===== src/rtl/branch_resolution_queue.sv =====
// In-order queue of in-flight predicted branches; on resolve, drives predictor update and mispredict.
// Optional BRQ_STATS_EN adds saturating branch_count / mispredict_count outputs.
module branch_resolution_queue #(
  parameter int DEPTH    = 4,
  parameter int PC_WIDTH = 16
) (
  input  logic                       clk,
  input  logic                       rst_n,
  input  logic                       stall,
  input  logic                       push,
  input  logic [PC_WIDTH-1:0]        push_pc,
  input  logic                       push_prediction,
  input  logic                       resolve,
  input  logic                       resolve_taken,
  input  logic                       flush,
  output logic                       full,
  output logic                       empty,
  output logic [$clog2(DEPTH+1)-1:0] count,
  output logic [PC_WIDTH-1:0]        head_pc,
  output logic                       update,
  output logic                       update_value,
  output logic [PC_WIDTH-1:0]        update_pc,
  output logic                       mispredict,
  output logic                       overflow,
`ifdef BRQ_STATS_EN
  output logic [15:0]                branch_count,
  output logic [15:0]                mispredict_count,
`endif
  output logic                       underflow
);

  localparam int PTR_W = $clog2(DEPTH);
  localparam int CNT_W = $clog2(DEPTH+1);

  logic [PTR_W-1:0]    wr_ptr_q, wr_ptr_d, rd_ptr_q, rd_ptr_d;
  logic [CNT_W-1:0]    count_q, count_d;
  logic [PC_WIDTH-1:0] pc_mem_q [DEPTH];
  logic [DEPTH-1:0]    pred_mem_q;
  logic                wr_en;
  logic                update_q, update_d, update_value_q, update_value_d;
  logic [PC_WIDTH-1:0] update_pc_q, update_pc_d;
  logic                mispredict_q, mispredict_d;
  logic                overflow_q, overflow_d, underflow_q, underflow_d;
  logic                is_full, is_empty;
`ifdef BRQ_STATS_EN
  logic [15:0]         branch_count_q, branch_count_d, mispredict_count_q, mispredict_count_d;
`endif

  assign is_full  = (count_q == CNT_W'(DEPTH));
  assign is_empty = (count_q == '0);

  // NOTE: every variable gets a default first so no path through the priority chain infers a latch.
  always_comb begin
    wr_ptr_d       = wr_ptr_q;
    rd_ptr_d       = rd_ptr_q;
    count_d        = count_q;
    wr_en          = 1'b0;
    update_d       = 1'b0;
    update_value_d = 1'b0;
    update_pc_d    = '0;
    mispredict_d   = 1'b0;
    overflow_d     = overflow_q;
    underflow_d    = underflow_q;
`ifdef BRQ_STATS_EN
    branch_count_d     = branch_count_q;
    mispredict_count_d = mispredict_count_q;
`endif
    if (stall) begin
      // hold everything; pulses default to 0
    end else if (flush) begin
      wr_ptr_d = '0;
      rd_ptr_d = '0;
      count_d  = '0;
    end else if (resolve && is_empty) begin
      underflow_d = 1'b1;
      if (push) begin
        wr_en    = 1'b1;
        wr_ptr_d = wr_ptr_q + PTR_W'(1);
        count_d  = count_q + CNT_W'(1);
      end
    end else if (resolve) begin
      update_d       = 1'b1;
      update_value_d = resolve_taken;
      update_pc_d    = pc_mem_q[rd_ptr_q];
`ifdef BRQ_STATS_EN
      if (branch_count_q != 16'hFFFF) branch_count_d = branch_count_q + 16'd1;
`endif
      if (pred_mem_q[rd_ptr_q] == resolve_taken) begin
        rd_ptr_d = rd_ptr_q + PTR_W'(1);
        // Pop and push together keep count steady, so a push is legal even when full.
        if (push) begin
          wr_en    = 1'b1;
          wr_ptr_d = wr_ptr_q + PTR_W'(1);
        end else begin
          count_d = count_q - CNT_W'(1);
        end
      end else begin
        // Everything younger is wrong-path, including a same-cycle push.
        mispredict_d = 1'b1;
        wr_ptr_d     = '0;
        rd_ptr_d     = '0;
        count_d      = '0;
`ifdef BRQ_STATS_EN
        if (mispredict_count_q != 16'hFFFF) mispredict_count_d = mispredict_count_q + 16'd1;
`endif
      end
    end else if (push) begin
      if (is_full) begin
        overflow_d = 1'b1;
      end else begin
        wr_en    = 1'b1;
        wr_ptr_d = wr_ptr_q + PTR_W'(1);
        count_d  = count_q + CNT_W'(1);
      end
    end
  end

  // NOTE: the entry storage is reset too, so head_pc/update_pc never expose stale X after reset.
  always_ff @(posedge clk or negedge rst_n) begin
    if (!rst_n) begin
      wr_ptr_q       <= '0;
      rd_ptr_q       <= '0;
      count_q        <= '0;
      pred_mem_q     <= '0;
      for (int i = 0; i < DEPTH; i++) pc_mem_q[i] <= '0;
      update_q       <= 1'b0;
      update_value_q <= 1'b0;
      update_pc_q    <= '0;
      mispredict_q   <= 1'b0;
      overflow_q     <= 1'b0;
      underflow_q    <= 1'b0;
`ifdef BRQ_STATS_EN
      branch_count_q     <= '0;
      mispredict_count_q <= '0;
`endif
    end else begin
      // NOTE: non-blocking assignments so every register samples pre-edge values.
      wr_ptr_q       <= wr_ptr_d;
      rd_ptr_q       <= rd_ptr_d;
      count_q        <= count_d;
      if (wr_en) begin
        pc_mem_q[wr_ptr_q]   <= push_pc;
        pred_mem_q[wr_ptr_q] <= push_prediction;
      end
      update_q       <= update_d;
      update_value_q <= update_value_d;
      update_pc_q    <= update_pc_d;
      mispredict_q   <= mispredict_d;
      overflow_q     <= overflow_d;
      underflow_q    <= underflow_d;
`ifdef BRQ_STATS_EN
      branch_count_q     <= branch_count_d;
      mispredict_count_q <= mispredict_count_d;
`endif
    end
  end

  assign full         = is_full;
  assign empty        = is_empty;
  assign count        = count_q;
  assign head_pc      = is_empty ? '0 : pc_mem_q[rd_ptr_q];
  assign update       = update_q;
  assign update_value = update_value_q;
  assign update_pc    = update_pc_q;
  assign mispredict   = mispredict_q;
  assign overflow     = overflow_q;
  assign underflow    = underflow_q;
`ifdef BRQ_STATS_EN
  assign branch_count     = branch_count_q;
  assign mispredict_count = mispredict_count_q;
`endif

endmodule


===== config.mk =====
export PLATFORM = ihp-sg13g2
export DESIGN_NAME = branch_resolution_queue
export DESIGN_NICKNAME = d
export VERILOG_FILES = /design/src/rtl/branch_resolution_queue.sv
export SDC_FILE = /design/constraint.sdc
export NUM_CORES = 1
export LEC_CHECK = 0
export BUFFER_PORTS_ARGS = -buffer_cell sg13g2_buf_2
export CAP_MARGIN = 20
export CORE_ASPECT_RATIO = 1.75
export CORE_MARGIN = 20
export CORE_UTILIZATION = 53
export CTS_CLUSTER_SIZE = 5
export DETAILED_ROUTE_END_ITERATION = 8
export PLACE_DENSITY_LB_ADDON = 0.3
export SLEW_MARGIN = 20
export SYNTH_ARGS = -nofsm -noshare
export SYNTH_HDL_FRONTEND = slang
export SYNTH_SLANG_ARGS = --single-unit

===== constraint.sdc =====
create_clock -name clk -period 1.8 [get_ports clk]
set_input_delay 0.36 -clock clk [delete_from_list [all_inputs] [get_ports clk]]
set_output_delay 0.36 -clock clk [all_outputs]
set_load 0.02 [all_outputs]

==> results.md, run 1 <==
- Finished Layout Cells: 448
- Actual slew at the worst max-slew pin: 0.2705 ns
- Clk pin slew, worst setup/hold paths: 0.03 ns
- Tap cell count: 0
- Relative slew slack: 0.8921
- Sequential cell area: 4703 um2
- Crit path max-delay family: buffers and inverters
- Setup repair bufs after CTS: 0
- IR Drop Worst-Case VDD: 6.986 mV
- Kind of end point of the critical path: primary output
- Worst-case clock skew: 0.004658 ns
- Vias/cell: 6.750
- Gate count of the mapped netlist: 332
- Largest net degree at the start of global routing: 17
- Min-Delay Path Class: input pin to flip-flop
- Final hold violations: 0
- Grt total ovfl: 0
- Fillers: 709
- Worst-skew pair later-pin latency: 0.29 ns
- DIE HEIGHT: 204.4 um
- Post-DRT Antenna Nets: 0
- Min cycle time layout: 1.718 ns
- Syn Area/Cell: 24.65 um2
- Nets: 474
- Cell area after synthesis: 8185 um2
- Critical Path Fanout Max: 8
- GP Congestion: 0.5010
- Total Routing Usage GR: 0.07455
- Post-synthesis sequential area ratio: 0.5746
- Critical-path top delay cell: mux4_1
- IO Port Bufs: 65
- Most used cell, CP: buf_2
- Sink Count: 96
- Dpl hpwl: 10,840 um
- Initial DRC Count: 178
- Worst endpoint required time: 1.44 ns
- Diodes inserted: 0
- Max stage delay on crit path: 0.32 ns
- H-tree levels: 4
- Critical path launch point type: flip-flop
- Net Count, Synth: 356
- Starting Density: 0.5508
- Fmax: 0.5822 GHz
- # DRC: 0
- Cell total after placement: 431
- CTS tree: done
- Die area: 27,380 um2
- Clk buf depth: 2
- Seq cells post-synth: 96
- Worst Path Buf+Inv: 2
- Via count: 3,024
- Status: complete, but fails checks
- First-pass GRT wire length: 22,030 um
- Row count: 42
- RSZ-0062 raised after global routing: false
- Synth unique cells: 29
- Max-fanout violation count: 1
- Critical path class: flip-flop to primary output
- Final setup violation count: 0
- Setup tns final: 0 ns
- CP arrival: 1.36 ns
- Pins over their slew limit: 0
- P per Cell Area: 844.1 nW/um2
- I/O pins: 66
- Vias in the first global route: 3,135
- Fin crit share: 0.9542
- Clock root buffer master: buf_8
- Slack of the worst reg-to-reg path: 0.17 ns
- MaxCap Viol Count: 0
- CTS buffer count: 17
- Routed wire length: 14,270 um
- Leak pwr: 400.3 nW
- Yosys warns: 1
- Die X: 133.9 um
- Antenna violations before repair: 0
- Multi-input gate area: 3059 um2
- Share of cells above drive strength 1: 0.2031
- Drt pass-1 iters: 4
- WL/cell: 31.85 um
- Critical-path cell list: buf_2 -> mux4_1 -> nor2b_1 -> buf_2
- Violated checks: fanout limit
- Core Area: 14,860 um2
- Layout area overhead: 16.63%
- Pwr Total: 0.008057 W
## cell usage in the layout (no fill, tap or decap), types with 5 or more instances in the layout
| master | count |
|---|---|
| nor2_1 | 7 |
| a22oi_1 | 5 |
| nand2_1 | 6 |
| a21o_1 | 5 |
| and2_1 | 20 |
| mux2_1 | 71 |
| nand2b_1 | 6 |
| nand3_1 | 7 |
| buf_1 | 47 |
| nand4_1 | 6 |
| nor2b_1 | 17 |
| buf_16 | 16 |
| dfrbpq_1 | 96 |
| inv_1 | 9 |
| nor3_1 | 9 |
| a21oi_1 | 11 |
| o21ai_1 | 11 |
| buf_2 | 71 |
| mux4_1 | 16 |
## repair_timing
item,in CTS,in global routing
resized for setup,1,2
setup endpoints to repair,5,12
hold buffers,0,0
gates cloned,0,0
## stage by stage
step                worst slack [ns]  hold slack, ns  utilization  cell area, um2
floorplan                     0.4130          0.2986            -            8185
global placement              0.1553          0.2750       0.5916            8791
detailed placement            0.1361          0.2746       0.5916            8791
CTS                          0.03289          0.2407       0.6421            9542
global route                0.004605          0.2368       0.6424            9546
finish                       0.08243          0.2580       0.6424            9546
## sequential cells by signal (all words and copies together), names as in the netlist
name / cells
pc_mem_q: 64
update_pc: 16
pred_mem_q: 4
count: 3
rd_ptr_q: 2
wr_ptr_q: 2
mispredict: 1
overflow: 1
underflow: 1
update: 1
update_value: 1
## area by class of cell
type	instances	share of cell area
inverter	9	0.005132
sequential	96	0.4927
multi-input combinational	208	0.3205
timing repair buffer	118	0.1032
clock buffer	17	0.07850
## cell families after synthesis
kind of cell,share of synthesized area
and+or+nand+nor,0.09355
DFF,0.5746
AOI/OAI and AO/OA,0.04232
xor gates and xnor gates,0.003547
buffers and inverters,0.05165
muxes,0.2343
## cells in the mapped netlist
| cell type | instances | area (um2) |
|---|---|---|
| xnor2_1 | 2 | 29.03 |
| buf_4 | 3 | 43.55 |
| nor3_2 | 1 | 16.33 |
| buf_16 | 5 | 226.8 |
| mux2_1 | 71 | 1288 |
| buf_8 | 1 | 23.59 |
| nand3_1 | 7 | 63.50 |
| mux2_2 | 1 | 19.96 |
| nor2b_1 | 17 | 154.2 |
| nor2_2 | 1 | 10.89 |
| nand2b_1 | 6 | 54.43 |
| inv_1 | 9 | 48.99 |
| nor2_1 | 7 | 50.80 |
| buf_2 | 4 | 36.29 |
| or2_1 | 2 | 18.14 |
| dfrbpq_1 | 96 | 4703 |
| a21o_1 | 5 | 63.50 |
| a22oi_1 | 5 | 54.24 |
| a221oi_1 | 2 | 29.03 |
| nand4_1 | 6 | 65.32 |
| nand2_1 | 6 | 43.55 |
| and2_1 | 20 | 181.4 |
| buf_1 | 6 | 43.55 |
| nor4_1 | 1 | 10.89 |
| mux4_1 | 16 | 609.6 |
| o21ai_1 | 11 | 99.79 |
| nor3_1 | 9 | 81.65 |
| and4_1 | 1 | 14.52 |
| a21oi_1 | 11 | 99.79 |
## where the power goes
group          total [W]  switching, W  internal [W]
combinational    0.00190      0.000876       0.00102
clock            0.00193      0.000600       0.00133
sequential       0.00423      0.000282       0.00395
## routing by layer
metal	global-route usage	share of wire	wire length [um]	up-vias
Metal5	0	0	0	-
Metal4	0.001026	0.037	533	0
Metal3	0.1081	0.42	5932	106
Metal2	0.2000	0.55	7804	1384
Metal1	-	-	-	1534
## worst paths after layout
path / startpoint / end / cells after the start
max in group asynchronous: rst_n / wr_ptr_q[1] / 3
min in group asynchronous: rst_n / pc_mem_q[56] / 1
worst min-delay path: resolve_taken / update_value / 2
worst max-delay path: rd_ptr_q[0] / head_pc[4] / 4
worst min register to register: underflow / underflow / 1
worst max register to register: rd_ptr_q[1] / pc_mem_q[5] / 6
No activity file was read; power rests on OpenSTA's default activity.
==> run 2, diff against run 1 <==
Settings changed: REMOVE_ABC_BUFFERS set to 1, SETUP_SLACK_MARGIN set to 0.5.
==> run 2 against run 1 <==
The run still ends with fanout limit unresolved. Largest cell class unchanged. Worst setup slack better by 0.22 ns. Fmax increased by 15%. Cell count up 7.4%. Die area unchanged.
==> results.md, run 2 (synthesized netlist as in run 1, its figures left out) <==
- Status: complete, but fails checks
- Violated checks: fanout limit
- CTS tree: done
- DR WL Metal3: 6222 um (+4.9%)
- Most flops, register: pc_mem_q
- Leak pwr: 380.6 nW (-4.9%)
- Metal2 WL: 8908 um (+14%)
- WL/cell: 33.14 um (+4.1%)
- Antenna violations before repair: 0 (unchanged)
- Final setup violation count: 0 (unchanged)
- Nets: 507 (+7.0%)
- RSZ-0062 raised after global routing: true
- Clock root buffer master: buf_8
- Sink Count: 96 (unchanged)
- CP arrival: 1.67 ns (+0.31 ns)
- Dpl cell area: 8829 um2 (+0.43%)
- Dpl hpwl: 11,500 um (+6.1%)
- Crit path max-delay family: multiplexers
- Post-DRT Antenna Nets: 0 (unchanged)
- Clk buf depth: 2 (unchanged)
- Commonest non-fill, non-tap cells in the layout: 91 x dfrbpq_1, 71 x mux2_1, 62 x buf_2
- Slack of the worst reg-to-reg path: 0.30 ns (+0.13 ns)
- Worst-case clock skew: 0.006112 ns (+0.001454 ns)
- WL Metal4: 809 um (+52%)
- Max stage delay on crit path: 0.22 ns (-0.10 ns)
- Layout area overhead: 29.20%
- Cell total after placement: 431 (unchanged)
- Drt pass-1 iters: 4 (unchanged)
- Largest net degree at the start of global routing: 17 (unchanged)
- DIE HEIGHT: 204.4 um (unchanged)
- H-tree levels: 4 (unchanged)
- Fin crit share: 0.8327 (-0.1215)
- Min cycle time layout: 1.499 ns (-0.2187 ns)
- Largest register FFs: 64 (unchanged)
- Fmax: 0.6671 GHz (+15%)
- Critical path class: flip-flop to flip-flop
- Routed wire length: 15,940 um (+12%)
- Worst-skew pair later-pin latency: 0.30 ns (about the same)
- Die X: 133.9 um (unchanged)
- P per Cell Area: 841.2 nW/um2 (-0.33%)
- Clk pin slew, worst setup/hold paths: 0.03 ns (about the same)
- IO Port Bufs: 65 (unchanged)
- Critical Path Fanout Max: 7 (-1)
- Critical path launch point type: flip-flop
- Via count: 3,202 (+5.9%)
- Worst endpoint required time: 1.97 ns (+0.53 ns)
- MaxCap Viol Count: 0 (unchanged)
- Share of cells above drive strength 1: 0.2973 (+0.09417)
- I/O pins: 66 (unchanged)
- Most common cell after layout, fill and taps aside: dfrbpq_1
- Pins over their slew limit: 0 (unchanged)
- Relative slew slack: 0.9051 (+0.01301)
- Vias in the first global route: 3,347 (+6.8%)
- Actual slew at the worst max-slew pin: 0.2379 ns (-0.03261 ns)
- IR Drop Worst-Case VDD: 5.299 mV (-24%)
- Finished Layout Cells: 481 (+7.4%)
- Cts hold-fix bufs: 0 (unchanged)
- CTS buffer count: 17 (unchanged)
- Initial DRC Count: 262 (+47%)
- Kind of end point of the critical path: flip-flop
- Core Area: 14,860 um2 (unchanged)
- Grt total ovfl: 0 (unchanged)
- Worst Path Buf+Inv: 4 (+2)
- Post-route design area: 10,570 um2 (+11%)
- Total Routing Usage GR: 0.08233 (+0.007786)
- Row count: 42 (unchanged)
- Starting Density: 0.5508 (unchanged)
- Critical-path cell list: buf_1 -> mux2_1 -> mux2_2 -> nand3_1 -> buf_2 -> nand4_1 -> buf_2 -> buf_8 -> mux2_1
- Max Used Layer: Metal4
- Min-Delay Path Class: flip-flop to flip-flop
- Diodes inserted: 0 (unchanged)
- # DRC: 0 (unchanged)
- GP Congestion: 0.5109 (+2.0%)
- Final hold violations: 0 (unchanged)
- Critical-path top delay cell: dfrbpq_2
- Vias/cell: 6.657 (-1.4%)
- Max-fanout violation count: 1 (unchanged)
- First-pass GRT wire length: 24,340 um (+10%)
- Tap cell count: 0 (unchanged)
- Die area: 27,380 um2 (unchanged)
-- run 2: cell count changes in the layout (fill, tap and decap cells not counted), sizes merged --
cell | previous run | this run
buf | 135 | 168
-- run 2: what timing repair did --
action / CTS / global route
resized for setup: 58 / 40
setup endpoints to repair: 92 / 93
setup buffers: 15 / 18
pin swaps: 4 / 5
-- run 2: metal layers --
layer,up-vias,global-route usage
Metal4,0,0.0006838
Metal1,1600,-
Metal2,1496,0.2285
Metal3,106,0.1138
Metal5,-,0
-- run 2: cell type report --
type | count | area, um2
multi-input cells | 208 | 3112
fillers | 573 | 4286
flip-flops and latches | 96 | 4712
clock buffers | 17 | 749.3
inverters | 9 | 54.43
repair buffers | 151 | 1947
-- run 2: worst paths after layout --
path / start / end / cells after the start
max: rd_ptr_q[1] / pc_mem_q[10] / 9
min reg2reg: underflow / underflow / 1
max in group asynchronous: rst_n / wr_ptr_q[1] / 3
min: underflow / underflow / 1
max reg2reg: rd_ptr_q[1] / pc_mem_q[10] / 9
min in group asynchronous: rst_n / pc_mem_q[42] / 1
-- run 2: report_power, final --
part	total, W	switching [W]	internal (W)
Clock	0.00193	0.000604	0.00133
Sequential	0.00423	0.000281	0.00395
Combinational	0.00273	0.00110	0.00163
-- run 2: per-stage QoR --
| step | total power [W] | setup TNS, ns | setup slack [ns] | hold slack (ns) | utilization |
|---|---|---|---|---|---|
| finish | 0.008895 | 0 | 0.3011 | 0.2780 | 0.7116 |
| global route | 0.009235 | 0 | 0.2462 | 0.2526 | 0.7116 |
| CTS | 0.008524 | 0 | 0.2961 | 0.2586 | 0.6769 |
| detailed placement | 0.006228 | 0 | 0.1555 | 0.2752 | 0.5941 |
| global placement | 0.006177 | 0 | 0.1652 | 0.2778 | 0.5941 |
| floorplan | 0.005492 | -21.36 | -0.4123 | 0.2987 | - |
==> run 3, diff against run 2 <==
Settings changed: CORE_UTILIZATION 53 to 52.
Clock period 1.8 ns to 1.2 ns, I/O delays scaled along.
==> run 3 against run 2 <==
The flow finishes with violations (fanout limit, setup timing). Core utilization is 3.8 points higher. Largest power group unchanged. First-iteration DRC count is 16% lower. Cell count is 7.5% higher. Global-route usage is 0.17 points lower. Sequential power is 51% higher.
==> results.md, run 3 (synthesized netlist as in run 1, its figures left out) <==
- Setup ws final: -0.1336 ns (-0.4347 ns)
- Tap cell count: 0 (unchanged)
- Routed wire length: 16,520 um (+3.6%)
- Clk buf depth: 2 (unchanged)
- Leak pwr: 382.8 nW (+0.57%)
- Fin crit share: 1.111
- Worst endpoint required time: 0.96 ns (-1.01 ns)
- Violated checks: fanout limit, setup timing
- IO Port Bufs: 65 (unchanged)
- Clock root buffer master: buf_8
- H-tree levels: 4 (unchanged)
- GP Congestion: 0.4908 (-3.9%)
- I/O pins: 66 (unchanged)
- Core Area: 15,370 um2 (+3.4%)
- CTS buffer count: 17 (unchanged)
- Antenna violations before repair: 0 (unchanged)
- DIE HEIGHT: 206.0 um (+0.77%)
- Hold Worst Slack: 0.1605 ns (-0.1175 ns)
- Largest net degree at the start of global routing: 17 (unchanged)
- Total Routing Usage GR: 0.08060 (-0.001735)
- Max stage delay on crit path: 0.22 ns (about the same)
- IR Drop Worst-Case VDD: 24.26 mV (+360%)
- # DRC: 0 (unchanged)
- CP arrival: 1.09 ns (-0.58 ns)
- Cts hold-fix bufs: 0 (unchanged)
- Metal3 Use GR: 0.1078 (-0.006040)
- GR peak layer: Metal2
- Share of cells above drive strength 1: 0.3617 (+0.06440)
- Starting Density: 0.5325 (-0.01827)
- Vias/cell: 6.530 (-1.9%)
- Final hold violations: 0 (unchanged)
- Most used cell, CP: buf_8
- Post-DRT Antenna Nets: 0 (unchanged)
- Fmax: 0.7499 GHz
- Crit path max-delay family: buffers and inverters
- Relative slew slack: 0.9063 (+0.001203)
- RSZ-0062 raised after global routing: true
- Initial DRC Count: 220 (-16%)
- Pwr Total: 0.01395 W (+57%)
- P per Cell Area: 1212 nW/um2 (+44%)
- Row count: 43 (+2.4%)
- Most flops, register: pc_mem_q
- Min cycle time layout: 1.334 ns
- Critical Path Fanout Max: 6 (-1)
- Most common cell after layout, fill and taps aside: dfrbpq_1
- Worst Path Buf+Inv: 3 (-1)
- Worst-case clock skew: 0.006069 ns (-0.00004280 ns)
- Dpl hpwl: 11,110 um (-3.4%)
- Critical path class: flip-flop to primary output
- Worst-skew pair later-pin latency: 0.30 ns (about the same)
- Final setup violation count: 85 (+85)
- Clk pin slew, worst setup/hold paths: 0.03 ns (about the same)
- Pins over their slew limit: 0 (unchanged)
- Critical path launch point type: flip-flop
- Vias in the first global route: 3,380 (+0.99%)
- Actual slew at the worst max-slew pin: 0.2348 ns (-0.003015 ns)
- Status: complete, but fails checks
- Critical-path cell list: buf_8 -> buf_8 -> mux4_1 -> nor2b_2 -> buf_2
- Die area: 27,770 um2 (+1.4%)
- Commonest non-fill, non-tap cells in the layout: 74 x dfrbpq_1, 71 x mux2_1, 66 x buf_1
- Sink Count: 96 (unchanged)
- Metal2 Usage GRT: 0.2258 (-0.002724)
- CTS tree: done
- Drt pass-1 iters: 4 (unchanged)
- Die X: 134.8 um (+0.67%)
- Max-fanout violation count: 1 (unchanged)
- MaxCap Viol Count: 0 (unchanged)
- Kind of end point of the critical path: primary output
- Largest register FFs: 64 (unchanged)
- WL/cell: 31.95 um (-3.6%)
- Via count: 3,376 (+5.4%)
- Metal4 Use GR: 0.003038 (+0.002354)
- First-pass GRT wire length: 24,250 um (-0.39%)
- Grt total ovfl: 0 (unchanged)
- Nets: 543 (+7.1%)
- Layout area overhead: 40.70%
- Diodes inserted: 0 (unchanged)
- Critical-path top delay cell: mux4_1
- Min-Delay Path Class: input pin to flip-flop
-- run 3: cell types whose count changed in the layout (fill, tap and decap cells not counted), sizes merged --
cell,delta
buf,+36
-- run 3: timing repair --
item / CTS / global route
setup endpoints to repair: 138 / 138
pin swaps: 16 / 8
setup buffers: 30 / 10
cloned: 0 / 0
resized for setup: 109 / 47
-- run 3: final timing paths --
check                            startpoint      endpoint  slack, ns  cells after the start
worst max-delay path            rd_ptr_q[0]    head_pc[5]      -0.13                      5
worst min-delay path            push_pc[11]  pc_mem_q[27]       0.16                      2
worst max register to register  rd_ptr_q[1]  pc_mem_q[22]      -0.11                      7
worst min register to register  pc_mem_q[8]   pc_mem_q[8]       0.32                      1
max in group asynchronous             rst_n  pc_mem_q[21]       0.57                      3
min in group asynchronous             rst_n        update       0.19                      1
-- run 3: final cells by class --
cell class / count / area, um2
clock buffer: 17 / 749.3
fill: 525 / 3854
inverter: 9 / 56.25
multi-input combinational: 208 / 3152
sequential: 96 / 4743
timing repair buffer: 187 / 2816
-- run 3: power by group --
group          internal (W)  switching, W  total [W]
registers           0.00594      0.000431    0.00638
logic               0.00293       0.00176    0.00469
clock network       0.00199      0.000899    0.00289
-- run 3: layer usage --
| metal | part of all wire | vias to the layer above | routed length, um |
|---|---|---|---|
| Metal1 | - | 1670 | - |
| Metal2 | 0.58 | 1575 | 9561 |
| Metal3 | 0.37 | 131 | 6170 |
| Metal4 | 0.047 | 0 | 784 |
| Metal5 | 0 | - | 0 |
-- run 3: worst reg2reg max path, stage delays in order, from the launching register on --
cell and delay (ns):
dfrbpq_2 0.21, mux2_1 0.18, mux2_1 0.15, nand3_1 0.17
nand4_1 0.11, buf_8 0.12, buf_16 0.09, mux2_1 0.16
-- run 3: metrics by stage --
stage | utilization | TNS, ns | worst slack [ns] | area (um2) | std cells
2_1_floorplan | - | -70.23 | -1.012 | 7811 | 313
3_3_place_gp | 0.5966 | -7.013 | -0.1307 | 9170 | 460
3_5_place_dp | 0.5966 | -9.296 | -0.1734 | 9170 | 460
4_1_cts | 0.7226 | -6.914 | -0.1472 | 11110 | 507
5_1_grt | 0.7493 | -13.28 | -0.1984 | 11520 | 517
6_report | 0.7493 | -7.998 | -0.1336 | 11520 | 517
